Note: the PDK is modified. The flow below ran on IHP SG13G2 with a modified .lib file, in which the cells' delays, pin capacitances and power were randomly rescaled. The results are therefore not those of the original IHP SG13G2. The other PDK files (.lef, .gds, wire RC) are unchanged.

### config.mk
export PLATFORM = ihp-sg13g2
export DESIGN_NAME = ascii_seg_scanner_flat
export DESIGN_NICKNAME = d
export VERILOG_FILES = /design/src/rtl/ascii_seg_scanner_if.sv /design/src/rtl/ascii_seg_scanner.sv /design/src/flat_wrapper.sv
export SDC_FILE = /design/constraint.sdc
export NUM_CORES = 1
export LEC_CHECK = 0
export CORE_MARGIN = 30
export CORE_UTILIZATION = 56
export DETAILED_ROUTE_END_ITERATION = 8
export DONT_BUFFER_PORTS = 1
export GPL_TIMING_DRIVEN = 0
export LIB_FILES = /design/modified/sg13g2_stdcell_typ_1p20V_25C.lib
export PLACE_DENSITY_LB_ADDON = 0.3
export SETUP_SLACK_MARGIN = 0.2
export SYNTH_ARGS = -nofsm -noshare
export SYNTH_HDL_FRONTEND = slang
export SYNTH_SLANG_ARGS = --single-unit
### constraint.sdc
create_clock -name clk -period 3 [get_ports clk]
set_input_delay 0.3 -clock clk [delete_from_list [all_inputs] [get_ports clk]]
set_output_delay 0.3 -clock clk [all_outputs]
set_load 0.01 [all_outputs]
### src/rtl/ascii_seg_scanner_if.sv
// Display bus between the digit-register side and the segment scanner.
// The master drives the digit bytes and the change flag; the scanner drives the 7-segment outputs.
interface ascii_seg_scanner_if #(
  parameter int NUM_DIGITS = 4
);
  logic [8*NUM_DIGITS-1:0] digits_in;
  logic                    flag_in;
  logic [6:0]              seg;
  logic [NUM_DIGITS-1:0]   an;
  logic                    frame_done;

  modport master (
    output digits_in,
    output flag_in,
    input  seg,
    input  an,
    input  frame_done
  );

  modport slave (
    input  digits_in,
    input  flag_in,
    output seg,
    output an,
    output frame_done
  );
endinterface

### src/rtl/ascii_seg_scanner.sv
// Time-multiplexed ASCII to 7-segment scanner with tear-free snapshots.
// Staged data is committed to the shadow register only at a frame boundary.
module ascii_seg_scanner #(
  parameter int NUM_DIGITS = 4,
  parameter int SCAN_DIV   = 8,
  parameter int BLANK_CYC  = 2
) (
  input  logic                clk,
  input  logic                reset,
  ascii_seg_scanner_if.slave  bus
);

  localparam int MAXC = (SCAN_DIV > BLANK_CYC) ? SCAN_DIV : BLANK_CYC;
  localparam int TW   = $clog2(MAXC + 1);
  localparam int IW   = (NUM_DIGITS > 1) ? $clog2(NUM_DIGITS) : 1;
  localparam int DW   = 8 * NUM_DIGITS;

  typedef enum logic {
    BLANK = 1'b0,
    DRIVE = 1'b1
  } state_t;

  state_t          state_q, state_d;
  logic [IW-1:0]   idx_q, idx_d;
  logic [TW-1:0]   timer_q, timer_d;
  logic [DW-1:0]   stage_q, stage_d;
  logic [DW-1:0]   shadow_q, shadow_d;
  logic            pending_q, pending_d;
  logic [6:0]      seg_q, seg_d;
  logic [NUM_DIGITS-1:0] an_q, an_d;
  logic            fd_q, fd_d;
  logic            last_dig;

  function automatic logic [6:0] decode(input logic [7:0] c);
    logic [6:0] s;
    case (c)
      8'h30:   s = 7'h7E;
      8'h31:   s = 7'h30;
      8'h32:   s = 7'h6D;
      8'h33:   s = 7'h79;
      8'h34:   s = 7'h33;
      8'h35:   s = 7'h5B;
      8'h36:   s = 7'h5F;
      8'h37:   s = 7'h70;
      8'h38:   s = 7'h7F;
      8'h39:   s = 7'h7B;
      8'h2D:   s = 7'h01;
      8'h41:   s = 7'h77;
      8'h50:   s = 7'h67;
      default: s = 7'h00;
    endcase
    return s;
  endfunction

  assign last_dig = (idx_q == IW'(NUM_DIGITS - 1));

  // Next-state: scan sequencing, snapshot capture/commit, output precompute
  always_comb begin
    state_d   = state_q;
    idx_d     = idx_q;
    timer_d   = timer_q;
    stage_d   = stage_q;
    shadow_d  = shadow_q;
    pending_d = pending_q;
    seg_d     = 7'h00;
    an_d      = '0;
    fd_d      = 1'b0;

    unique case (state_q)
      BLANK: begin
        if (timer_q == TW'(BLANK_CYC - 1)) begin
          state_d = DRIVE;
          timer_d = '0;
        end else begin
          timer_d = timer_q + TW'(1);
        end
      end
      DRIVE: begin
        if (timer_q == TW'(SCAN_DIV - 1)) begin
          state_d = BLANK;
          timer_d = '0;
          idx_d   = last_dig ? '0 : idx_q + IW'(1);
        end else begin
          timer_d = timer_q + TW'(1);
        end
      end
      default: ;
    endcase

    // fd_q marks the last cycle of the frame, so this edge is the boundary
    if (fd_q && pending_q) begin
      shadow_d  = stage_q;
      pending_d = 1'b0;
    end
    if (bus.flag_in) begin
      stage_d   = bus.digits_in;
      pending_d = 1'b1;
    end

    if (state_d == DRIVE) begin
      an_d  = NUM_DIGITS'(1) << idx_d;
      seg_d = decode(shadow_d[{idx_d, 3'b000} +: 8]);
      fd_d  = (idx_d == IW'(NUM_DIGITS - 1)) &&
              (timer_d == TW'(SCAN_DIV - 1));
    end
  end

  // State and registered outputs
  always_ff @(posedge clk) begin
    if (reset) begin
      state_q   <= BLANK;
      idx_q     <= '0;
      timer_q   <= '0;
      stage_q   <= '1;
      shadow_q  <= '1;
      pending_q <= 1'b0;
      seg_q     <= 7'h00;
      an_q      <= '0;
      fd_q      <= 1'b0;
    end else begin
      state_q   <= state_d;
      idx_q     <= idx_d;
      timer_q   <= timer_d;
      stage_q   <= stage_d;
      shadow_q  <= shadow_d;
      pending_q <= pending_d;
      seg_q     <= seg_d;
      an_q      <= an_d;
      fd_q      <= fd_d;
    end
  end

  assign bus.seg        = seg_q;
  assign bus.an         = an_q;
  assign bus.frame_done = fd_q;

endmodule
### src/flat_wrapper.sv
// flat-port wrapper written by rule: the top's interface ports become plain ports
module ascii_seg_scanner_flat 
#(
  parameter int NUM_DIGITS = 4,
  parameter int SCAN_DIV   = 8,
  parameter int BLANK_CYC  = 2
)
  (clk, reset, bus_digits_in, bus_flag_in, bus_seg, bus_an, bus_frame_done);
  ascii_seg_scanner_if #(.NUM_DIGITS(NUM_DIGITS)) bus_i ();
  input  logic clk;
  input  logic reset;
  input wire logic [$bits(bus_i.digits_in)-1:0] bus_digits_in;
  input wire logic [$bits(bus_i.flag_in)-1:0] bus_flag_in;
  output wire logic [$bits(bus_i.seg)-1:0] bus_seg;
  output wire logic [$bits(bus_i.an)-1:0] bus_an;
  output wire logic [$bits(bus_i.frame_done)-1:0] bus_frame_done;
  assign bus_i.digits_in = bus_digits_in;
  assign bus_i.flag_in = bus_flag_in;
  assign bus_seg = bus_i.seg;
  assign bus_an = bus_i.an;
  assign bus_frame_done = bus_i.frame_done;
  ascii_seg_scanner #(.NUM_DIGITS(NUM_DIGITS), .SCAN_DIV(SCAN_DIV), .BLANK_CYC(BLANK_CYC)) u_core (.clk(clk), .reset(reset), .bus(bus_i));
endmodule
### ihp-sg13g2_excerpts/config.mk
# Some lines of ihp-sg13g2/config.mk
# The design's config.mk overrides what is set with ?=.
export DONT_USE_CELLS += \
sg13g2_lgcp_1 \
sg13g2_sighold \
sg13g2_slgcp_1 \
sg13g2_dfrbp_2
export MIN_ROUTING_LAYER    ?= Metal2
export MAX_ROUTING_LAYER    ?= Metal5
### ihp-sg13g2_excerpts/tech.lef
# Some lines of ihp-sg13g2/lef/sg13g2_tech.lef
LAYER Metal1
  TYPE ROUTING ;
  DIRECTION HORIZONTAL ;
  PITCH 0.42 ;
  WIDTH 0.16 ;
END Metal1
LAYER Metal2
  TYPE ROUTING ;
  DIRECTION VERTICAL ;
  PITCH 0.48 ;
  WIDTH 0.20 ;
END Metal2
LAYER Metal3
  TYPE ROUTING ;
  DIRECTION HORIZONTAL ;
  PITCH 0.42 ;
  WIDTH 0.20 ;
END Metal3
LAYER Metal4
  TYPE ROUTING ;
  DIRECTION VERTICAL ;
  PITCH 0.48 ;
  WIDTH 0.20 ;
END Metal4
LAYER Metal5
  TYPE ROUTING ;
  DIRECTION HORIZONTAL ;
  PITCH 0.42 ;
  WIDTH 0.20 ;
END Metal5
# Some lines of ihp-sg13g2/lef/sg13g2_stdcell.lef
SITE CoreSite
  CLASS CORE ;
  SIZE 0.48 BY 3.78 ;
END CoreSite
### ihp-sg13g2_excerpts/setRC.tcl
# Some lines of ihp-sg13g2/setRC.tcl
# Resistance in kohm and capacitance in pF, per um of wire. Final timing uses extracted values instead.
set_layer_rc -layer Metal2 -resistance 2.53519E-03 -capacitance 1.69121E-04
set_layer_rc -layer Metal3 -resistance 1.54329E-03 -capacitance 1.82832E-04
set_layer_rc -layer Metal4 -resistance 6.31424E-04 -capacitance 1.66454E-04
set_layer_rc -layer Metal5 -resistance 6.84051E-04 -capacitance 8.57431E-05
set_wire_rc -signal -resistance 2.07259E-03 -capacitance 1.73072E-04
set_wire_rc -clock -resistance 2.48603E-03 -capacitance 1.44812E-04
### ihp-sg13g2_excerpts/modified/cells.lib
/* Modified .lib (not the original IHP SG13G2 values) */
/* Excerpt of the modified library that the flow read. It holds, for a selection of cell families,
   the type with the most total area after synthesis of the first run. Some cells of the worst setup
   path after synthesis of the first run are included. Some of that path's arcs have their delay
   table, with only the index points near the path's slews and loads. Where several tables fit an
   arc's edges, the slowest sets its delay; tables that set no delay on this path are left out.
   Further tables are examples, with their first few index points only. Other cells, attributes and
   tables are omitted. */
/* /design/modified/sg13g2_stdcell_typ_1p20V_25C.lib (modified) */
library (sg13g2_stdcell_typ_1p20V_25C) {
  delay_model : table_lookup;
  capacitive_load_unit (1,pf);
  leakage_power_unit : "1pW";
  time_unit : "1ns";
  voltage_unit : "1V";
  nom_voltage : 1.2;
  power_lut_template (POWER_7x7ds1) {
    variable_1 : input_transition_time;
    variable_2 : total_output_net_capacitance;
  }
  lu_table_template (TIMING_DELAY_7x7ds1) {
    variable_1 : input_net_transition;
    variable_2 : total_output_net_capacitance;
  }
  power_lut_template (passive_POWER_7x1ds1) {
    variable_1 : input_transition_time;
  }
  cell (sg13g2_a21oi_1) {
    area : 9.072;
    cell_leakage_power : 109.898;
    pin (Y) {
      direction : "output";
      function : "!((A1*A2)+B1)";
      max_capacitance : 0.3;
    }
    pin (A1) {
      direction : "input";
      capacitance : 0.00217002;
      rise_capacitance : 0.00214986;
      fall_capacitance : 0.00219018;
    }
    pin (A2) {
      direction : "input";
      capacitance : 0.00219563;
      rise_capacitance : 0.00222899;
      fall_capacitance : 0.00216228;
    }
    pin (B1) {
      direction : "input";
      capacitance : 0.00207237;
      rise_capacitance : 0.00212314;
      fall_capacitance : 0.00202161;
    }
  }
  cell (sg13g2_a21oi_2) {
    area : 14.5152;
    pin (Y) {
      direction : "output";
      function : "!((A1*A2)+B1)";
      max_capacitance : 0.6;
      timing () {
        related_pin : "A1";
        timing_sense : negative_unate;
        timing_type : combinational;
        cell_rise (TIMING_DELAY_7x7ds1) {
          index_1 ("0.0186, 0.0966");
          index_2 ("0.001, 0.0468");
          values ( \
            "0.0388472, 0.162453", \
            "0.0612411, 0.191913" \
          );
        }
      }
    }
    pin (A1) {
      direction : "input";
      capacitance : 0.00418539;
      rise_capacitance : 0.00414584;
      fall_capacitance : 0.00422493;
    }
    pin (A2) {
      direction : "input";
      capacitance : 0.0043778;
      rise_capacitance : 0.00444338;
      fall_capacitance : 0.00431222;
    }
    pin (B1) {
      direction : "input";
      capacitance : 0.00406088;
      rise_capacitance : 0.00416279;
      fall_capacitance : 0.00395896;
    }
  }
  cell (sg13g2_and2_1) {
    area : 9.072;
    cell_leakage_power : 122.473;
    pin (X) {
      direction : "output";
      function : "(A*B)";
      max_capacitance : 0.3;
    }
    pin (A) {
      direction : "input";
      capacitance : 0.00223745;
      rise_capacitance : 0.00223905;
      fall_capacitance : 0.00223585;
    }
    pin (B) {
      direction : "input";
      capacitance : 0.00223179;
      rise_capacitance : 0.00227876;
      fall_capacitance : 0.00218481;
    }
  }
  cell (sg13g2_and3_1) {
    area : 12.7008;
    pin (X) {
      direction : "output";
      function : "(A*B*C)";
      max_capacitance : 0.3;
      timing () {
        related_pin : "B";
        timing_sense : positive_unate;
        timing_type : combinational;
        cell_rise (TIMING_DELAY_7x7ds1) {
          index_1 ("0.0186, 0.0966");
          index_2 ("0.001, 0.0234");
          values ( \
            "0.0852301, 0.150132", \
            "0.111612, 0.177133" \
          );
        }
      }
    }
    pin (A) {
      direction : "input";
      capacitance : 0.00223143;
      rise_capacitance : 0.00222517;
      fall_capacitance : 0.00223769;
    }
    pin (B) {
      direction : "input";
      capacitance : 0.00221268;
      rise_capacitance : 0.00224975;
      fall_capacitance : 0.00217562;
    }
    pin (C) {
      direction : "input";
      capacitance : 0.00221978;
      rise_capacitance : 0.00226742;
      fall_capacitance : 0.00217215;
    }
  }
  cell (sg13g2_buf_4) {
    area : 14.5152;
    cell_leakage_power : 526.272;
    pin (X) {
      direction : "output";
      function : "A";
      max_capacitance : 1.2;
    }
    pin (A) {
      direction : "input";
      capacitance : 0.00340598;
      rise_capacitance : 0.00355046;
      fall_capacitance : 0.0032615;
    }
  }
  cell (sg13g2_buf_8) {
    area : 23.5872;
    pin (X) {
      direction : "output";
      function : "A";
      max_capacitance : 2.4;
      timing () {
        related_pin : "A";
        timing_sense : positive_unate;
        timing_type : combinational;
        cell_rise (TIMING_DELAY_7x7ds1) {
          index_1 ("0.0186, 0.0966, 0.174");
          index_2 ("0.001, 0.1872");
          values ( \
            "0.039668, 0.0913848", \
            "0.0665117, 0.119063", \
            "0.083976, 0.137922" \
          );
        }
      }
    }
    pin (A) {
      direction : "input";
      capacitance : 0.00788052;
      rise_capacitance : 0.00801214;
      fall_capacitance : 0.0077489;
    }
  }
  cell (sg13g2_dfrbpq_1) {
    area : 48.9888;
    cell_leakage_power : 403.308;
    pin (Q) {
      direction : "output";
      function : "IQ";
      max_capacitance : 0.3;
      timing () {
        related_pin : "CLK";
        timing_sense : non_unate;
        timing_type : rising_edge;
        cell_rise (TIMING_DELAY_7x7ds1) {
          index_1 ("0.0186, 0.0966");
          index_2 ("0.001, 0.0234");
          values ( \
            "0.12505, 0.177245", \
            "0.155106, 0.207762" \
          );
        }
      }
    }
    pin (CLK) {
      direction : "input";
      capacitance : 0.00224344;
      rise_capacitance : 0.00240517;
      fall_capacitance : 0.00205475;
      internal_power () {
        rise_power (passive_POWER_7x1ds1) {
          index_1 ("0.0186, 0.0966, 0.174");
          values ( \
            "0.0171225, 0.0165238, 0.0165647" \
          );
        }
      }
    }
    pin (D) {
      direction : "input";
      capacitance : 0.00114989;
      rise_capacitance : 0.00114172;
      fall_capacitance : 0.00115807;
    }
    pin (RESET_B) {
      direction : "input";
      capacitance : 0.00412019;
      rise_capacitance : 0.00412824;
      fall_capacitance : 0.00411349;
    }
    ff (IQ,IQN) {
      clear : "RESET_B'";
      clocked_on : "CLK";
      next_state : "D";
    }
  }
  cell (sg13g2_inv_1) {
    area : 5.4432;
    cell_leakage_power : 88.2045;
    pin (Y) {
      direction : "output";
      function : "!(A)";
      max_capacitance : 0.3;
      timing () {
        related_pin : "A";
        timing_sense : negative_unate;
        timing_type : combinational;
        cell_rise (TIMING_DELAY_7x7ds1) {
          index_1 ("0.0186, 0.0966");
          index_2 ("0.001, 0.0234, 0.039");
          values ( \
            "0.0183026, 0.0755582, 0.114042", \
            "0.0354517, 0.113367, 0.153384" \
          );
        }
      }
    }
    pin (A) {
      direction : "input";
      capacitance : 0.00255203;
      rise_capacitance : 0.00259809;
      fall_capacitance : 0.00250598;
    }
  }
  cell (sg13g2_mux2_1) {
    area : 18.144;
    cell_leakage_power : 283.29;
    pin (X) {
      direction : "output";
      function : "(!S*A0)+(S*A1)";
      max_capacitance : 0.3;
      internal_power () {
        related_pin : "S";
        rise_power (POWER_7x7ds1) {
          index_1 ("0.0186, 0.0966, 0.174");
          index_2 ("0.001, 0.0234");
          values ( \
            "0.0127075, 0.0132403", \
            "0.0125796, 0.0130854", \
            "0.0125359, 0.0129426" \
          );
        }
      }
    }
    pin (A0) {
      direction : "input";
      capacitance : 0.00261372;
      rise_capacitance : 0.00265363;
      fall_capacitance : 0.0025738;
    }
    pin (A1) {
      direction : "input";
      capacitance : 0.00271153;
      rise_capacitance : 0.00275129;
      fall_capacitance : 0.00267178;
    }
    pin (S) {
      direction : "input";
      capacitance : 0.00474729;
      rise_capacitance : 0.00479079;
      fall_capacitance : 0.00470379;
    }
  }
  cell (sg13g2_mux4_1) {
    area : 38.1024;
    pin (X) {
      direction : "output";
      function : "(A0*(!S0*!S1))+(A1*(S0*!S1))+(A2*(!S0*S1))+(A3*(S0*S1))";
      max_capacitance : 0.3;
      timing () {
        related_pin : "S1";
        timing_sense : negative_unate;
        timing_type : combinational;
        when : "(A1 * !A3 * S0)";
        cell_rise (TIMING_DELAY_7x7ds1) {
          index_1 ("0.0186, 0.0966");
          index_2 ("0.001, 0.0234, 0.039");
          values ( \
            "0.0742799, 0.135731, 0.170611", \
            "0.100421, 0.161409, 0.196268" \
          );
        }
      }
    }
    pin (A0) {
      direction : "input";
      capacitance : 0.00261546;
      rise_capacitance : 0.00265633;
      fall_capacitance : 0.00257458;
    }
    pin (A1) {
      direction : "input";
      capacitance : 0.00259416;
      rise_capacitance : 0.00263252;
      fall_capacitance : 0.0025558;
    }
    pin (A2) {
      direction : "input";
      capacitance : 0.00261419;
      rise_capacitance : 0.00265343;
      fall_capacitance : 0.00257494;
    }
    pin (A3) {
      direction : "input";
      capacitance : 0.00267224;
      rise_capacitance : 0.00271039;
      fall_capacitance : 0.00263409;
    }
    pin (S0) {
      direction : "input";
      capacitance : 0.00775385;
      rise_capacitance : 0.00924082;
      fall_capacitance : 0.00626689;
    }
    pin (S1) {
      direction : "input";
      capacitance : 0.00471697;
      rise_capacitance : 0.0047689;
      fall_capacitance : 0.00466503;
    }
  }
  cell (sg13g2_nand2_1) {
    area : 7.2576;
    cell_leakage_power : 96.6823;
    pin (Y) {
      direction : "output";
      function : "!(A*B)";
      max_capacitance : 0.3;
      internal_power () {
        related_pin : "B";
        rise_power (POWER_7x7ds1) {
          index_1 ("0.0186, 0.0966");
          index_2 ("0.001, 0.0234");
          values ( \
            "0.00251278, 0.00270283", \
            "0.00231626, 0.00252747" \
          );
        }
      }
    }
    pin (A) {
      direction : "input";
      capacitance : 0.00207787;
      rise_capacitance : 0.0021079;
      fall_capacitance : 0.00204784;
    }
    pin (B) {
      direction : "input";
      capacitance : 0.00214425;
      rise_capacitance : 0.00222914;
      fall_capacitance : 0.00205934;
    }
  }
  cell (sg13g2_nand4_1) {
    area : 10.8864;
    pin (Y) {
      direction : "output";
      function : "!(A*B*C*D)";
      max_capacitance : 0.3;
      timing () {
        related_pin : "D";
        timing_sense : negative_unate;
        timing_type : combinational;
        cell_fall (TIMING_DELAY_7x7ds1) {
          index_1 ("0.0186, 0.0966, 0.174");
          index_2 ("0.001, 0.0234, 0.039");
          values ( \
            "0.058899, 0.185232, 0.272242", \
            "0.0772437, 0.205889, 0.293155", \
            "0.089815, 0.22254, 0.310188" \
          );
        }
      }
    }
    pin (A) {
      direction : "input";
      capacitance : 0.00206714;
      rise_capacitance : 0.00208978;
      fall_capacitance : 0.0020445;
    }
    pin (B) {
      direction : "input";
      capacitance : 0.00216744;
      rise_capacitance : 0.00223703;
      fall_capacitance : 0.00209786;
    }
    pin (C) {
      direction : "input";
      capacitance : 0.00218093;
      rise_capacitance : 0.00225966;
      fall_capacitance : 0.0021022;
    }
    pin (D) {
      direction : "input";
      capacitance : 0.00215952;
      rise_capacitance : 0.00224731;
      fall_capacitance : 0.00207174;
    }
  }
  cell (sg13g2_nor2_1) {
    area : 7.2576;
    cell_leakage_power : 61.3634;
    pin (Y) {
      direction : "output";
      function : "!(A+B)";
      max_capacitance : 0.3;
    }
    pin (A) {
      direction : "input";
      capacitance : 0.00249336;
      rise_capacitance : 0.00246999;
      fall_capacitance : 0.00251673;
    }
    pin (B) {
      direction : "input";
      capacitance : 0.00239363;
      rise_capacitance : 0.00245407;
      fall_capacitance : 0.00233318;
    }
  }
  cell (sg13g2_nor3_2) {
    area : 16.3296;
    pin (Y) {
      direction : "output";
      function : "!(A+B+C)";
      max_capacitance : 0.6;
      timing () {
        related_pin : "B";
        timing_sense : negative_unate;
        timing_type : combinational;
        cell_rise (TIMING_DELAY_7x7ds1) {
          index_1 ("0.0186, 0.0966");
          index_2 ("0.001, 0.0468, 0.078");
          values ( \
            "0.0621096, 0.258619, 0.390379", \
            "0.0856739, 0.286548, 0.418829" \
          );
        }
      }
    }
    pin (A) {
      direction : "input";
      capacitance : 0.00472295;
      rise_capacitance : 0.00466901;
      fall_capacitance : 0.00477689;
    }
    pin (B) {
      direction : "input";
      capacitance : 0.00471648;
      rise_capacitance : 0.00471512;
      fall_capacitance : 0.00471782;
    }
    pin (C) {
      direction : "input";
      capacitance : 0.00456892;
      rise_capacitance : 0.00470938;
      fall_capacitance : 0.00442844;
    }
  }
  cell (sg13g2_o21ai_1) {
    area : 9.072;
    cell_leakage_power : 106.378;
    pin (Y) {
      direction : "output";
      function : "!((A1+A2)*B1)";
      max_capacitance : 0.3;
      timing () {
        related_pin : "A2";
        timing_sense : negative_unate;
        timing_type : combinational;
        cell_fall (TIMING_DELAY_7x7ds1) {
          index_1 ("0.0186, 0.0966, 0.174");
          index_2 ("0.001, 0.0234, 0.039");
          values ( \
            "0.026346, 0.0895609, 0.132566", \
            "0.041919, 0.113056, 0.156617", \
            "0.0504318, 0.132427, 0.178053" \
          );
        }
      }
    }
    pin (A1) {
      direction : "input";
      capacitance : 0.00286582;
      rise_capacitance : 0.00294455;
      fall_capacitance : 0.00278708;
    }
    pin (A2) {
      direction : "input";
      capacitance : 0.00283951;
      rise_capacitance : 0.00299841;
      fall_capacitance : 0.00268061;
    }
    pin (B1) {
      direction : "input";
      capacitance : 0.00272819;
      rise_capacitance : 0.00280468;
      fall_capacitance : 0.00265169;
    }
  }
  cell (sg13g2_or3_1) {
    area : 12.7008;
    cell_leakage_power : 103.635;
    pin (X) {
      direction : "output";
      function : "(A+B+C)";
      max_capacitance : 0.3;
    }
    pin (A) {
      direction : "input";
      capacitance : 0.00267206;
      rise_capacitance : 0.00268295;
      fall_capacitance : 0.00266117;
    }
    pin (B) {
      direction : "input";
      capacitance : 0.00260346;
      rise_capacitance : 0.00264131;
      fall_capacitance : 0.00256561;
    }
    pin (C) {
      direction : "input";
      capacitance : 0.00247517;
      rise_capacitance : 0.00257437;
      fall_capacitance : 0.00237598;
    }
  }
  cell (sg13g2_or4_1) {
    area : 14.5152;
    pin (X) {
      direction : "output";
      function : "(A+B+C+D)";
      max_capacitance : 0.3;
      timing () {
        related_pin : "A";
        timing_sense : positive_unate;
        timing_type : combinational;
        cell_fall (TIMING_DELAY_7x7ds1) {
          index_1 ("0.0186, 0.0966");
          index_2 ("0.001, 0.0234");
          values ( \
            "0.218, 0.319752", \
            "0.248637, 0.350364" \
          );
        }
      }
    }
    pin (A) {
      direction : "input";
      capacitance : 0.00266549;
      rise_capacitance : 0.00267905;
      fall_capacitance : 0.00265192;
    }
    pin (B) {
      direction : "input";
      capacitance : 0.00257206;
      rise_capacitance : 0.00260822;
      fall_capacitance : 0.00253592;
    }
    pin (C) {
      direction : "input";
      capacitance : 0.00253832;
      rise_capacitance : 0.00259083;
      fall_capacitance : 0.00248582;
    }
    pin (D) {
      direction : "input";
      capacitance : 0.00245376;
      rise_capacitance : 0.00256117;
      fall_capacitance : 0.00234635;
    }
  }
  cell (sg13g2_tiehi) {
    area : 7.2576;
    cell_leakage_power : 44.7109;
    pin (L_HI) {
      direction : "output";
      function : "1";
    }
  }
  cell (sg13g2_xnor2_1) {
    area : 14.5152;
    cell_leakage_power : 173.343;
    pin (Y) {
      direction : "output";
      function : "!(A^B)";
      max_capacitance : 0.3;
      timing () {
        related_pin : "A";
        timing_sense : non_unate;
        timing_type : combinational;
        cell_rise (TIMING_DELAY_7x7ds1) {
          index_1 ("0.0186, 0.0966, 0.174");
          index_2 ("0.001, 0.0234, 0.039");
          values ( \
            "0.0435169, 0.149132, 0.221078", \
            "0.0655502, 0.174866, 0.247103", \
            "0.0792378, 0.197094, 0.269954" \
          );
        }
      }
    }
    pin (A) {
      direction : "input";
      capacitance : 0.00404769;
      rise_capacitance : 0.00407159;
      fall_capacitance : 0.00402379;
    }
    pin (B) {
      direction : "input";
      capacitance : 0.00366358;
      rise_capacitance : 0.00367892;
      fall_capacitance : 0.00364825;
    }
  }
}
# results with the modified .lib
* Word level (Yosys, flattened, before mapping)
Cells that the tools add are included.
** Storage, ports and cells
- Flip-flop bits (word level) :: 84
- Logic and storage cells :: 50
** Cells by class
- $add $sub $neg :: 2
- Eq/ne operators :: 18
- Shift-type cells :: 2
- Mux-type cells :: 13
- Bitwise gates (word level) :: 2
- Reductions and logical operators :: 4
** Operators by type and width (number)
- $pmux 7 s13 :: 1
- $eq 8x6->1 const B :: 11
- $mux 32 :: 1
- $shiftx 32x6->8 :: 1
- $eq 8x7->1 const B :: 2
- $eq 4x3->1 const B :: 2
- $mux 4 :: 2
- $pmux 4 s2 :: 1
- $mux 2 :: 3
- $add 4x1->4 const B :: 1
- $eq 2x2->1 const B :: 2
- $eq 4x1->1 const B :: 1
- $mux 1 :: 4
- $shl 1x2->4 const A :: 1
- $add 2x1->2 const B :: 1
- $logic_and 1x1->1 :: 2
- $not 1->1 :: 2
- $pmux 1 s2 :: 1
- $reduce_bool 2->1 :: 1
- $reduce_or 2->1 :: 1

* Longest topological paths before layout
Gate-level depths: netlist of the first run.
- Depth after elaboration :: 7
- Depth in mapped cells :: 15

* Least setup slack after synthesis of the first run
No wires, ideal clock.
- Kind :: register to register
- Start point :: register u_core.timer_q[0]
- End point :: register u_core.seg_q[3], in the netlist u_core.bus.seg[3]
- Library setup time :: 99 ps
- Arrival time :: 1186 ps
- Required time :: 2901 ps
- Slack :: 1715 ps
- Cell stages (with the launch flop) :: 14
- Buffers on the path :: 4
- Path through :: dfrbpq_1 -> buf_8 -> and3_1 -> buf_8 -> nand4_1 -> buf_4 -> and2_2 -> mux4_1 -> a21oi_2 -> or4_1 -> a21oi_2 -> o21ai_1 -> buf_4 -> nor3_2
** Between the ends
- Word-level cells in the longest chain between the ends :: 6
- Elaborated cells on any way between the ends :: 24
- Those cells by class :: eq/ne: 15; shift: 1; mux: 6; bitwise: 1; reduce/logical: 1
** Ends and longest elaborated chain
- from (decl) :: RTL line ascii_seg_scanner.sv:25 : logic [TW-1:0] timer_q, timer_d;
- from (signal assigned) :: RTL line ascii_seg_scanner.sv:123 : timer_q <= timer_d;
- $eq 4x3->1 :: RTL line ascii_seg_scanner.sv:79 : if (timer_q == TW'(SCAN_DIV - 1)) begin
- $mux 2 :: RTL line ascii_seg_scanner.sv:79
- $mux 2 :: RTL line ascii_seg_scanner.sv:69 : unique case (state_q)
- $shiftx 32x6->8 :: RTL line ascii_seg_scanner.sv:102 : seg_d = decode(shadow_d[{idx_d, 3'b000} +: 8]);
- $eq 8x7->1 or $eq 8x6->1 (tied branches) :: RTL line ascii_seg_scanner.sv:36 : case (c)
- $pmux 7 s13 :: RTL line ascii_seg_scanner.sv:36
- to (signal assigned) :: RTL line ascii_seg_scanner.sv:127 : seg_q <= seg_d;
- to (decl) :: RTL line ascii_seg_scanner.sv:29 : logic [6:0] seg_q, seg_d;
Parallel ways exist; a longest one is shown, timed or not.
A chain may end at the register's enable or synchronous reset.

* Worst setup path in the final report of the first run
- Start point :: register u_core.fd_q, in the netlist u_core.bus.frame_done
- End point :: register u_core.seg_q[0], in the netlist u_core.bus.seg[0]
** Between the ends
- Word-level cells in the longest chain between the ends :: 5
- Elaborated cells on any way between the ends :: 17
- Those cells by class :: eq/ne: 13; shift: 1; mux: 2; reduce/logical: 1
** Ends and longest elaborated chain
- from (decl) :: RTL line ascii_seg_scanner.sv:31 : logic fd_q, fd_d;
- from (signal assigned) :: RTL line ascii_seg_scanner.sv:119 : fd_q <= 1'b0;
- from (signal assigned) :: RTL line ascii_seg_scanner.sv:129 : fd_q <= fd_d;
- $logic_and 1x1->1 * :: RTL line ascii_seg_scanner.sv:91 : if (fd_q && pending_q) begin
- $mux 32 * :: RTL line ascii_seg_scanner.sv:91
- $shiftx 32x6->8 * :: RTL line ascii_seg_scanner.sv:102
- $eq 8x7->1 or $eq 8x6->1 (tied branches) :: RTL line ascii_seg_scanner.sv:36
- $pmux 7 s13 * :: RTL line ascii_seg_scanner.sv:36
Mark *: on every way between the ends. The rest lies on a longest branch, timed or not.

* Use of the excerpt's cells after synthesis of the first run
** Instances and area
- dfrbpq_1 :: number 84, total area 4115.1 um2
- nand2_1 :: number 79, total area 573.4 um2
- mux2_1 :: number 19, total area 344.7 um2
- mux4_1 :: number 8, total area 304.8 um2
- o21ai_1 :: number 32, total area 290.3 um2
- nor2_1 :: number 31, total area 225.0 um2
- a21oi_1 :: number 21, total area 190.5 um2
- buf_4 :: number 11, total area 159.7 um2
- buf_8 :: number 6, total area 141.5 um2
- a21oi_2 :: number 8, total area 116.1 um2
- and2_1 :: number 8, total area 72.6 um2
- or3_1 :: number 5, total area 63.5 um2
- nand4_1 :: number 5, total area 54.4 um2
- nor3_2 :: number 3, total area 49.0 um2
- and3_1 :: number 3, total area 38.1 um2
- inv_1 :: number 7, total area 38.1 um2
- xnor2_1 :: number 2, total area 29.0 um2
- or4_1 :: number 1, total area 14.5 um2
- tiehi :: number 1, total area 7.3 um2
- types not in the excerpt (20) :: number 191, total area 1786.9 um2
- total :: number 525, total area 8614.5 um2

* Cell delays on the worst setup path before layout of the first run
No wires, ideal clock.
** Launch
- Kind :: register to register
- Launch clock arrival :: 0.0000 ns
** Arc by arc
- dfrbpq_1 :: pins CLK->Q, edge in and out rise->rise, input transition 0.0000 ns, output load 0.0080 pF, arc delay 0.1342 ns, arrival at the output 0.1342 ns
- buf_8 :: pins A->X, edge in and out rise->rise, input transition 0.0353 ns, output load 0.0162 pF, arc delay 0.0496 ns, arrival at the output 0.1838 ns
- and3_1 :: pins B->X, edge in and out rise->rise, input transition 0.0159 ns, output load 0.0080 pF, arc delay 0.1046 ns, arrival at the output 0.2885 ns
- buf_8 :: pins A->X, edge in and out rise->rise, input transition 0.0441 ns, output load 0.0112 pF, arc delay 0.0513 ns, arrival at the output 0.3398 ns
- nand4_1 :: pins D->Y, edge in and out rise->fall, input transition 0.0145 ns, output load 0.0033 pF, arc delay 0.0707 ns, arrival at the output 0.4104 ns
- buf_4 :: pins A->X, edge in and out fall->fall, input transition 0.0557 ns, output load 0.0128 pF, arc delay 0.0628 ns, arrival at the output 0.4733 ns
- and2_2 :: pins B->X, edge in and out fall->fall, input transition 0.0186 ns, output load 0.0117 pF, arc delay 0.0770 ns, arrival at the output 0.5503 ns
- mux4_1 :: pins S1->X, edge in and out fall->rise, input transition 0.0291 ns, output load 0.0065 pF, arc delay 0.0928 ns, arrival at the output 0.6432 ns
- a21oi_2 :: pins A2->Y, edge in and out rise->fall, input transition 0.0380 ns, output load 0.0173 pF, arc delay 0.0756 ns, arrival at the output 0.7187 ns
- or4_1 :: pins A->X, edge in and out fall->fall, input transition 0.0636 ns, output load 0.0042 pF, arc delay 0.2503 ns, arrival at the output 0.9690 ns
- a21oi_2 :: pins A1->Y, edge in and out fall->rise, input transition 0.0539 ns, output load 0.0030 pF, arc delay 0.0545 ns, arrival at the output 1.0236 ns
- o21ai_1 :: pins A2->Y, edge in and out rise->fall, input transition 0.0447 ns, output load 0.0033 pF, arc delay 0.0382 ns, arrival at the output 1.0618 ns
- buf_4 :: pins A->X, edge in and out fall->fall, input transition 0.0309 ns, output load 0.0246 pF, arc delay 0.0602 ns, arrival at the output 1.1219 ns
- nor3_2 :: pins B->Y, edge in and out fall->rise, input transition 0.0241 ns, output load 0.0011 pF, arc delay 0.0644 ns, arrival at the output 1.1863 ns
** End of the path
- Arrival time :: 1.1863 ns
- Required time :: 2.9011 ns
- Slack :: 1.7148 ns

# results with the modified .lib
==> results of run 1 <==
## placed cells by master, fill, tap and decap left out
cell type   n
and2_2      2
nor4_2      1
or2_1       4
buf_1      51
or4_1       1
nor3_1     13
buf_8      22
nor4_1      2
buf_2      21
o21ai_1    32
a221oi_1    2
and4_1      2
nand2b_2    1
xor2_1      1
buf_4      12
mux4_1      8
a21oi_2     8
nand3_1    56
inv_2       2
nand4_1     5
inv_1       7
xnor2_1     2
a22oi_1     7
dfrbpq_1   84
or3_1       5
nand3b_1    3
mux2_1     19
nor3_2      3
nor2b_1    11
nor2_2      1
nand2b_1   48
a21o_1      4
nor2b_2     1
nor2_1     31
a21oi_1    21
and2_1      8
and3_1      3
nand2_1    79
tiehi      84
## critical path, cell delays in order (launching register included)
cell and delay [ps]:
dfrbpq_1 180, nand2_1 40, buf_2 70, buf_1 150, buf_2 100, buf_1 170
mux4_1 250, a21o_1 130, buf_4 60, buf_1 90, a21oi_1 80, a221oi_1 70
or3_1 190, a21oi_2 60
## logic make-up (layout without fill, tap and decap cells)
group	count (synthesis)	count (layout)	share of synthesized area, %
XOR/XNOR	3	3	0.505
AO/OA/AOI/OAI	74	74	8.74
multiplexers	27	27	7.54
buffers and inverters	56	115	6.82
AND/OR/NAND/NOR	280	280	28.5
flip-flops	84	84	47.8
other	1	84	0.0842
## cell type report
type	instances	area, sq um
Multi-Input combinational cell	384	3900
Buffer	47	535
Timing Repair Buffer	30	218
Fill cell	755	4990
Inverter	9	52.6
Sequential cell	84	4120
Tie cell	84	610
Clock buffer	29	501
## metrics by stage
step	instance area, sq um	util (%)	power (uW)	std cells
floorplan	9220	-	2350	608
global placement	9220	61.8	2370	608
detailed placement	9430	63.2	2380	638
CTS	9940	66.6	3130	667
global route	9940	66.6	3190	667
finish	9940	66.6	3120	667
## where the power goes
part | total (uW) | switching (uW) | internal, uW
combinational | 85.5 | 46.9 | 38.5
clock | 748 | 278 | 470
sequential | 2280 | 18.9 | 2270
## worst paths after layout
| path | startpoint | to |
|---|---|---|
| max | u_core.bus.frame_done | u_core.bus.seg[0] |
| min | bus_digits_in[23] | u_core.stage_q[23] |
| max reg2reg | u_core.bus.frame_done | u_core.bus.seg[0] |
| min reg2reg | u_core.shadow_q[19] | u_core.shadow_q[19] |
## layer usage
| layer | global-route usage, % | wire length (um) | part of all wire [%] | up-vias |
|---|---|---|---|---|
| Metal1 | - | - | - | 2051 |
| Metal3 | 10.5 | 7170 | 41 | 158 |
| Metal5 | 0 | 18 | 0.10 | - |
| Metal2 | 18.0 | 9290 | 53 | 1774 |
| Metal4 | 0.577 | 1110 | 6.3 | 2 |
## registers in the layout (all words and copies together), names as in the netlist
register	flops
u_core.bus.seg	7
u_core.timer_q	4
u_core.pending_q	1
u_core.bus.frame_done	1
u_core.shadow_q	32
u_core.state_q	1
u_core.idx_q	2
u_core.stage_q	32
u_core.bus.an	4
==> impl_metrics.yaml, run 1 <==
outcome:
  outcome: "finished, violations left"
  violations: "max-fanout violations"
setup_path:
  cp-end-kind: "flip-flop"
  ff2ff_path_depth: 13
  critical_path_required_ps: 3120
  crit_type: "flip-flop to flip-flop"
  arrival_ps: 1870
  cp-start-kind: "flip-flop"
  rrSetupSlack_ps: 1260
  critPathMaxFanout: 8
synth:
  ys_seq_area_share_pct: 47.8
  ys_top_cells_by_count: "dfrbpq_1 (84), nand2_1 (79), nand3_1 (56)"
  synth_seq_cells: 84
  avgSynthCellArea_sq_um: 16.4
  synth_area_sq_um: 8610
  synth.distinct_cells: 39
  synth_top_area_share_pct: 47.8
  yosysMostFrequentCell: "dfrbpq_1"
  synthTopCellsByArea: "dfrbpq_1 (48%), nand2_1 (6.7%), nand3_1 (5.9%)"
  synth_ff_type: "dfrbpq_1"
  synth_cells: 525
  yosys_warnings: 1
  post-synth-top-area-cell: "dfrbpq_1"
run:
  maxCapViolations: 0
sta:
  hold_slack_ps: 168
  maxSlewHeadroom_pct: 90.2
  tightestPinTransition_ps: 245
  slew_violations: 0
  finalSetupViolations: 0
  max_freq_mhz: 573
  fin_crit_sh_pct: 58.1
  period_minus_slack_ps: 1740
  fanout_violations: 1
  clock_skew_ps: 3.94
  setup_ws_ps: 1260
  rsz0062_at_grt: "no"
  tns_ps: 0
  hold_violations: 0
floorplanning:
  fp.dieW_um: 184
  die-area_sq_um: 33900
  start_util_pct: 57.7
  die_h_um: 184
  core_sq_um: 14900
  num_rows: 32
  taps: 0
  io_pins: 47
placement:
  io_buffers: 0
  place.gp.congestion: 0.497
  hpwl_um: 13800
  dp_worst_setup_slack_ps: 1270
clock_tree:
  cts.sinks: 84
  clockRootBuffer: "buf_4"
  cts_setup_buffers: 0
  insertion_delay_ps: 220
  cts_tree: "done"
  htree_levels: 4
  path_clk_slew_ps: 20
  cts_buffers: 17
  cts_buffer_depth: 2
  cts_resized: 0
  hold_buffers: 0
power:
  peakVddDrop_mv: 7.88
  powerDensity_nw_per_um2: 314
  leakage_uw: 0.320
hold_path:
  hold_class: "input pin to flip-flop"
  holdPathStages: 2
cells_and_area:
  area_delta_synth_final_pct: 15.3
  fin_nets: 692
  drive_gt1_share_pct: 11.1
  num_antenna_cells: 0
routing:
  vias_per_cell: 5.97
  first_pass_iters: 5
  ant_nets: 0
  drc: 0
  initialDrtViolationCount: 238
  wl_per_cell_um: 26.4
  drt_wl_total_um: 17600
  via_count: 3985
global_routing:
  grt_max_degree: 17
  track_usage_pct: 7.08
  antenna_found_initial: 0
  grt_first_pass_wirelength_um: 27100
  grt_overflow: 0
  grt_pass1_vias: 4070
Power figures use the tool's default switching activity.
==> run 2: changes to the inputs <==
==> constraint.sdc (replaced) <==
create_clock -name clk -period 1.61 [get_ports clk]
set_input_delay 0.161 -clock clk [delete_from_list [all_inputs] [get_ports clk]]
set_output_delay 0.161 -clock clk [all_outputs]
set_load 0.01 [all_outputs]
# results with the modified .lib
==> impl_metrics.yaml, run 2 (synthesis gave the netlist of run 1 again) <==
outcome:
  outcome: "finished, violations left"
  violations: "max-fanout violations"
routing:
  wl_per_cell_um: 26.3
  ant_nets: 0
  initialDrtViolationCount: 246
  via_count: 4175
  drc: 0
  wl_metal2_um: 9810
  vias_per_cell: 5.92
  drt_wl_total_um: 18600
  wl_metal3_um: 7400
  wl_metal4_um: 1350
  first_pass_iters: 4
cells_and_area:
  fin_cells: 705
  num_antenna_cells: 0
  layout_commonest_cell: "tiehi"
  ff_latch_area_sq_um: 4120
  fin_nets: 730
  multi_input_area_sq_um: 3940
  layout_common_cells: "tiehi (84), dfrbpq_1 (81), nand2_1 (78)"
  drive_gt1_share_pct: 14.5
  area_delta_synth_final_pct: 22.8
  fillers: 693
floorplanning:
  fp.dieW_um: 184
  die_h_um: 184
  taps: 0
  core_sq_um: 14900
  die-area_sq_um: 33900
  io_pins: 47
  num_rows: 32
  start_util_pct: 57.7
setup_path:
  critical_path_required_ps: 1740
  crit_type: "flip-flop to flip-flop"
  worstPathCellList: "buf_8 > nand3_1 > buf_4 > o21ai_1 > buf_2 > and2_2 > mux4_1 > a21o_1 > buf_1 > buf_1 > or3_1 > a21oi_2 > o21ai_1 > buf_4 > nor3_2"
  critPathMaxFanout: 8
  arrival_ps: 1560
  cp_top_family: "simple AND/OR/NAND/NOR gates"
  cp-start-kind: "flip-flop"
  critPathBufInv: 6
  slowest_delay_ps: 200
  crit_slowest_cell: "or3_1"
  cp-end-kind: "flip-flop"
sta:
  tns_ps: 0
  fanout_violations: 1
  rsz0062_at_grt: "yes"
  period_minus_slack_ps: 1440
  fin_crit_sh_pct: 89.3
  finalSetupViolations: 0
  slew_violations: 0
  maxSlewHeadroom_pct: 92.8
  max_freq_mhz: 696
  clock_skew_ps: 12.0
  tightestPinTransition_ps: 182
  hold_violations: 0
clock_tree:
  clockRootBuffer: "buf_4"
  path_clk_slew_ps: 20
  cts.sinks: 84
  cts_buffer_depth: 2
  cts_tree: "done"
  insertion_delay_ps: 220
  cts_buffers: 17
  htree_levels: 4
power:
  p_seq_share_pct: 73.1
  powerDensity_nw_per_um2: 551
  comb_power_share_pct: 3.1
  p_sw_uw: 639
  peakVddDrop_mv: 12.3
  switching_share_pct: 11.0
  internal_power_uw: 5190
  leakage_uw: 0.313
  clkPwrFrac_pct: 23.8
placement:
  dpl.cell_count: 638
  hpwl_um: 13800
  io_buffers: 0
  place.gp.congestion: 0.497
global_routing:
  track_usage_pct: 7.24
  grt_overflow: 0
  grt_pass1_vias: 4121
  grt_first_pass_wirelength_um: 27600
  antenna_found_initial: 0
  grt_max_degree: 17
hold_path:
  hold_class: "input pin to flip-flop"
run:
  maxCapViolations: 0
==> run 2: changes by cell type in the layout (fill, tap and decap cells not counted), moves of 5 or more <==
cell and change:
buf_1 +9, buf_8 +5, dlygate4sd3_1 +11, buf_2 +8
==> run 2: final timing paths <==
path | start | to | slack (ps) | cells after the start
max | u_core.timer_q[0] | u_core.bus.seg[3] | 170 | 15
min | bus_digits_in[11] | u_core.stage_q[11] | 30 | 2
max reg2reg | u_core.timer_q[0] | u_core.bus.seg[3] | 170 | 15
min reg2reg | u_core.shadow_q[19] | u_core.shadow_q[19] | 230 | 2
==> run 2: area by class of cell <==
| class | count | area share (%) |
|---|---|---|
| buffer | 47 | 5.66 |
| inverter | 9 | 0.497 |
| sequential | 84 | 38.9 |
| tie | 84 | 5.76 |
| multi-input combinational | 384 | 37.3 |
| clock buffer | 29 | 4.73 |
| timing repair buffer | 68 | 7.13 |
==> run 2: timing repair <==
item,in CTS,in global routing
setup buffers,13,14
resized for setup,21,26
pin swaps,11,14
setup endpoints to repair,7,7
endpoints found under the hold margin,0,11
hold buffers,0,11
==> run 2: through the flow <==
step           hold slack [ps]  worst slack (ps)  cell area (sq um)  utilization (%)  power [uW]
3_3_place_gp               222               196               9220             61.8        4420
4_1_cts                   13.7               194              10100             67.8        5840
3_5_place_dp               226              -122               9430             63.2        4440
6_report                  32.9               173              10600             70.9        5830
5_1_grt                   17.2               126              10600             70.9        5960
2_1_floorplan              212               325               9220                -        4380
==> run 2: metal layers <==
metal	vias up	share of wire, %	global-route usage [%]
Metal1	2132	-	-
Metal2	1868	53	18.7
Metal3	175	40	10.5
Metal4	0	7.3	0.669
Metal5	-	0	0
==> run 2: power by group through the flow <==
stage	registers, uW	logic [uW]	clock network, uW
4_1_cts	4260	157	1420
2_1_floorplan	4260	117	0
6_report	4260	178	1390
3_5_place_dp	4280	155	0
5_1_grt	4260	200	1500
3_3_place_gp	4280	138	0
==> run 3: changes to the inputs <==
--- a/config.mk
+++ b/config.mk
@@ -16,3 +16,4 @@
 export SYNTH_ARGS = -nofsm -noshare
 export SYNTH_HDL_FRONTEND = slang
 export SYNTH_SLANG_ARGS = --single-unit
+export TNS_END_PERCENT = 1
==> constraint.sdc (replaced) <==
create_clock -name clk -period 1.53 [get_ports clk]
set_input_delay 0.153 -clock clk [delete_from_list [all_inputs] [get_ports clk]]
set_output_delay 0.153 -clock clk [all_outputs]
set_load 0.01 [all_outputs]
# results with the modified .lib
==> impl_metrics.yaml, run 3 (synthesis gave the netlist of run 1 again) <==
outcome:
  outcome: "finished, violations left"
  violations: "max-fanout violations"
global_routing:
  antenna_found_initial: 0
  track_usage_pct: 7.50
  grt_overflow: 0
  grt_pass1_vias: 4236
  grt_max_degree: 17
  grt_first_pass_wirelength_um: 28600
cells_and_area:
  layout_commonest_cell: "tiehi"
  area_delta_synth_final_pct: 22.0
  layout_common_cells: "tiehi (84), dfrbpq_1 (81), nand2_1 (78)"
  num_antenna_cells: 0
  fillers: 699
  fin_cells: 707
  drive_gt1_share_pct: 14.1
  fin_nets: 732
  ff_latch_area_sq_um: 4120
  stdcell_area_sq_um: 10500
  post-route-util_pct: 70.4
  multi_input_area_sq_um: 3930
clock_tree:
  clockRootBuffer: "buf_4"
  cts_buffers: 17
  htree_levels: 4
  path_clk_slew_ps: 20
  cts_buffer_depth: 2
  cts.sinks: 84
  cts_tree: "done"
  insertion_delay_ps: 220
floorplanning:
  die-area_sq_um: 33900
  die_h_um: 184
  core_sq_um: 14900
  fp.dieW_um: 184
  taps: 0
  num_rows: 32
  start_util_pct: 57.7
  io_pins: 47
hold_path:
  hold_class: "input pin to flip-flop"
  min_from: "bus_digits_in[11]"
sta:
  slew_violations: 0
  fin_crit_sh_pct: 98.1
  maxSlewHeadroom_pct: 93.0
  fanout_violations: 1
  max_freq_mhz: 666
  setup_ws_ps: 29.5
  hold_violations: 0
  clock_skew_ps: 5.89
  rsz0062_at_grt: "yes"
  tightestPinTransition_ps: 175
  period_minus_slack_ps: 1500
  finalSetupViolations: 0
setup_path:
  slowest_delay_ps: 250
  worstPathCellList: "buf_8 > and3_1 > buf_8 > nand3_1 > buf_1 > buf_2 > buf_2 > buf_2 > buf_2 > a21oi_2 > o21ai_1 > buf_1 > nand4_1 > buf_2 > or4_1 > a21oi_2 > o21ai_1 > buf_4 > nor3_2"
  rrSetupSlack_ps: 30
  cp-end-kind: "flip-flop"
  cp-start-kind: "flip-flop"
  crit_start: "u_core.timer_q[0]"
  arrival_ps: 1620
  crit_type: "flip-flop to flip-flop"
  ff2ff_path_depth: 19
  cp-endpoint: "u_core.bus.seg[3]"
  critPathBufInv: 10
  critPathMaxFanout: 7
  cp_common_cell: "buf_2"
  timing.rr.end: "u_core.bus.seg[3]"
  critical_path_required_ps: 1650
  cp_num_cells: 19
  cp_top_family: "buffers and inverters"
  r2r_start: "u_core.timer_q[0]"
  crit_slowest_cell: "or4_1"
power:
  internal_power_uw: 5450
  leakage_uw: 0.313
  peakVddDrop_mv: 12.2
  clkPwrFrac_pct: 23.9
  switching_share_pct: 11.0
  p_seq_share_pct: 73.3
  p_sw_uw: 673
  comb_power_share_pct: 2.8
  powerDensity_nw_per_um2: 582
routing:
  first_pass_iters: 4
  vias_per_cell: 6.00
  drt_wl_total_um: 18800
  via_count: 4242
  drc: 0
  ant_nets: 0
  initialDrtViolationCount: 206
  wl_per_cell_um: 26.6
run:
  maxCapViolations: 0
placement:
  io_buffers: 0
  placed_cell_area_sq_um: 9430
  dpl.cell_count: 638
  hpwl_um: 13800
  place.gp.congestion: 0.497
  dp_worst_setup_slack_ps: -202
[run 3: cell types whose count changed in the layout (fill, tap and decap cells not counted), moves of 2 or more]
cell,delta
buf_8,+3
buf_2,-2
dlygate4sd3_1,-9
buf_1,+11
[run 3: layout make-up]
type                    instances  area share (%)
flip-flops and latches         84            39.2
plain buffers                  47            5.58
tie cells                      84            5.80
repair buffers                 70            6.73
inverters                       9           0.501
clock buffers                  29            4.77
multi-input cells             384            37.4
[run 3: worst min path at each step]
stage                     endpoint  slack, ps  cells past startpoint
2_1_floorplan  u_core.shadow_q[24]        210                      2
3_3_place_gp   u_core.shadow_q[24]        220                      2
3_5_place_dp   u_core.shadow_q[19]        230                      2
4_1_cts         u_core.stage_q[19]          6                      2
5_1_grt         u_core.stage_q[15]          1                      2
6_report        u_core.stage_q[11]         20                      2
[run 3: metrics by stage]
step	hold WS (ps)	setup TNS, ps	total power, uW
floorplan	212	0	4610
global placement	222	0	4650
detailed placement	226	-1060	4670
CTS	5.75	0	6140
global route	1.46	-247	6250
finish	21.0	0	6120
[run 3: what timing repair did]
action | CTS | global route
pin swaps | 27 | 7
endpoints found under the setup margin | 7 | 7
resized for setup | 40 | 6
hold buffers | 0 | 2
endpoints found under the hold margin | 0 | 2
setup buffers | 36 | 2
[run 3: metal layers]
metal,global-route usage (%),wire (um),up-vias
Metal1,-,-,2131
Metal2,19.4,9890,1898
Metal3,10.8,7420,213
Metal4,0.787,1460,0
Metal5,0,0,-
[run 3: power groups by stage]
stage                     Combinational [uW]  Sequential, uW  Clock, uW
after floorplan                          123            4490          0
after global placement                   145            4500          0
after detailed placement                 163            4510          0
after CTS                                167            4480       1500
after global routing                     196            4490       1570
final                                    173            4480       1460
[run 3: worst reg2reg max path, delay by kind of cell, from the launching register on]
kind / cells / stage delay [ps]
AO/OA/AOI/OAI: 4 / 190
buffers and inverters: 10 / 540
flip-flops: 1 / 140
AND/OR/NAND/NOR: 5 / 520
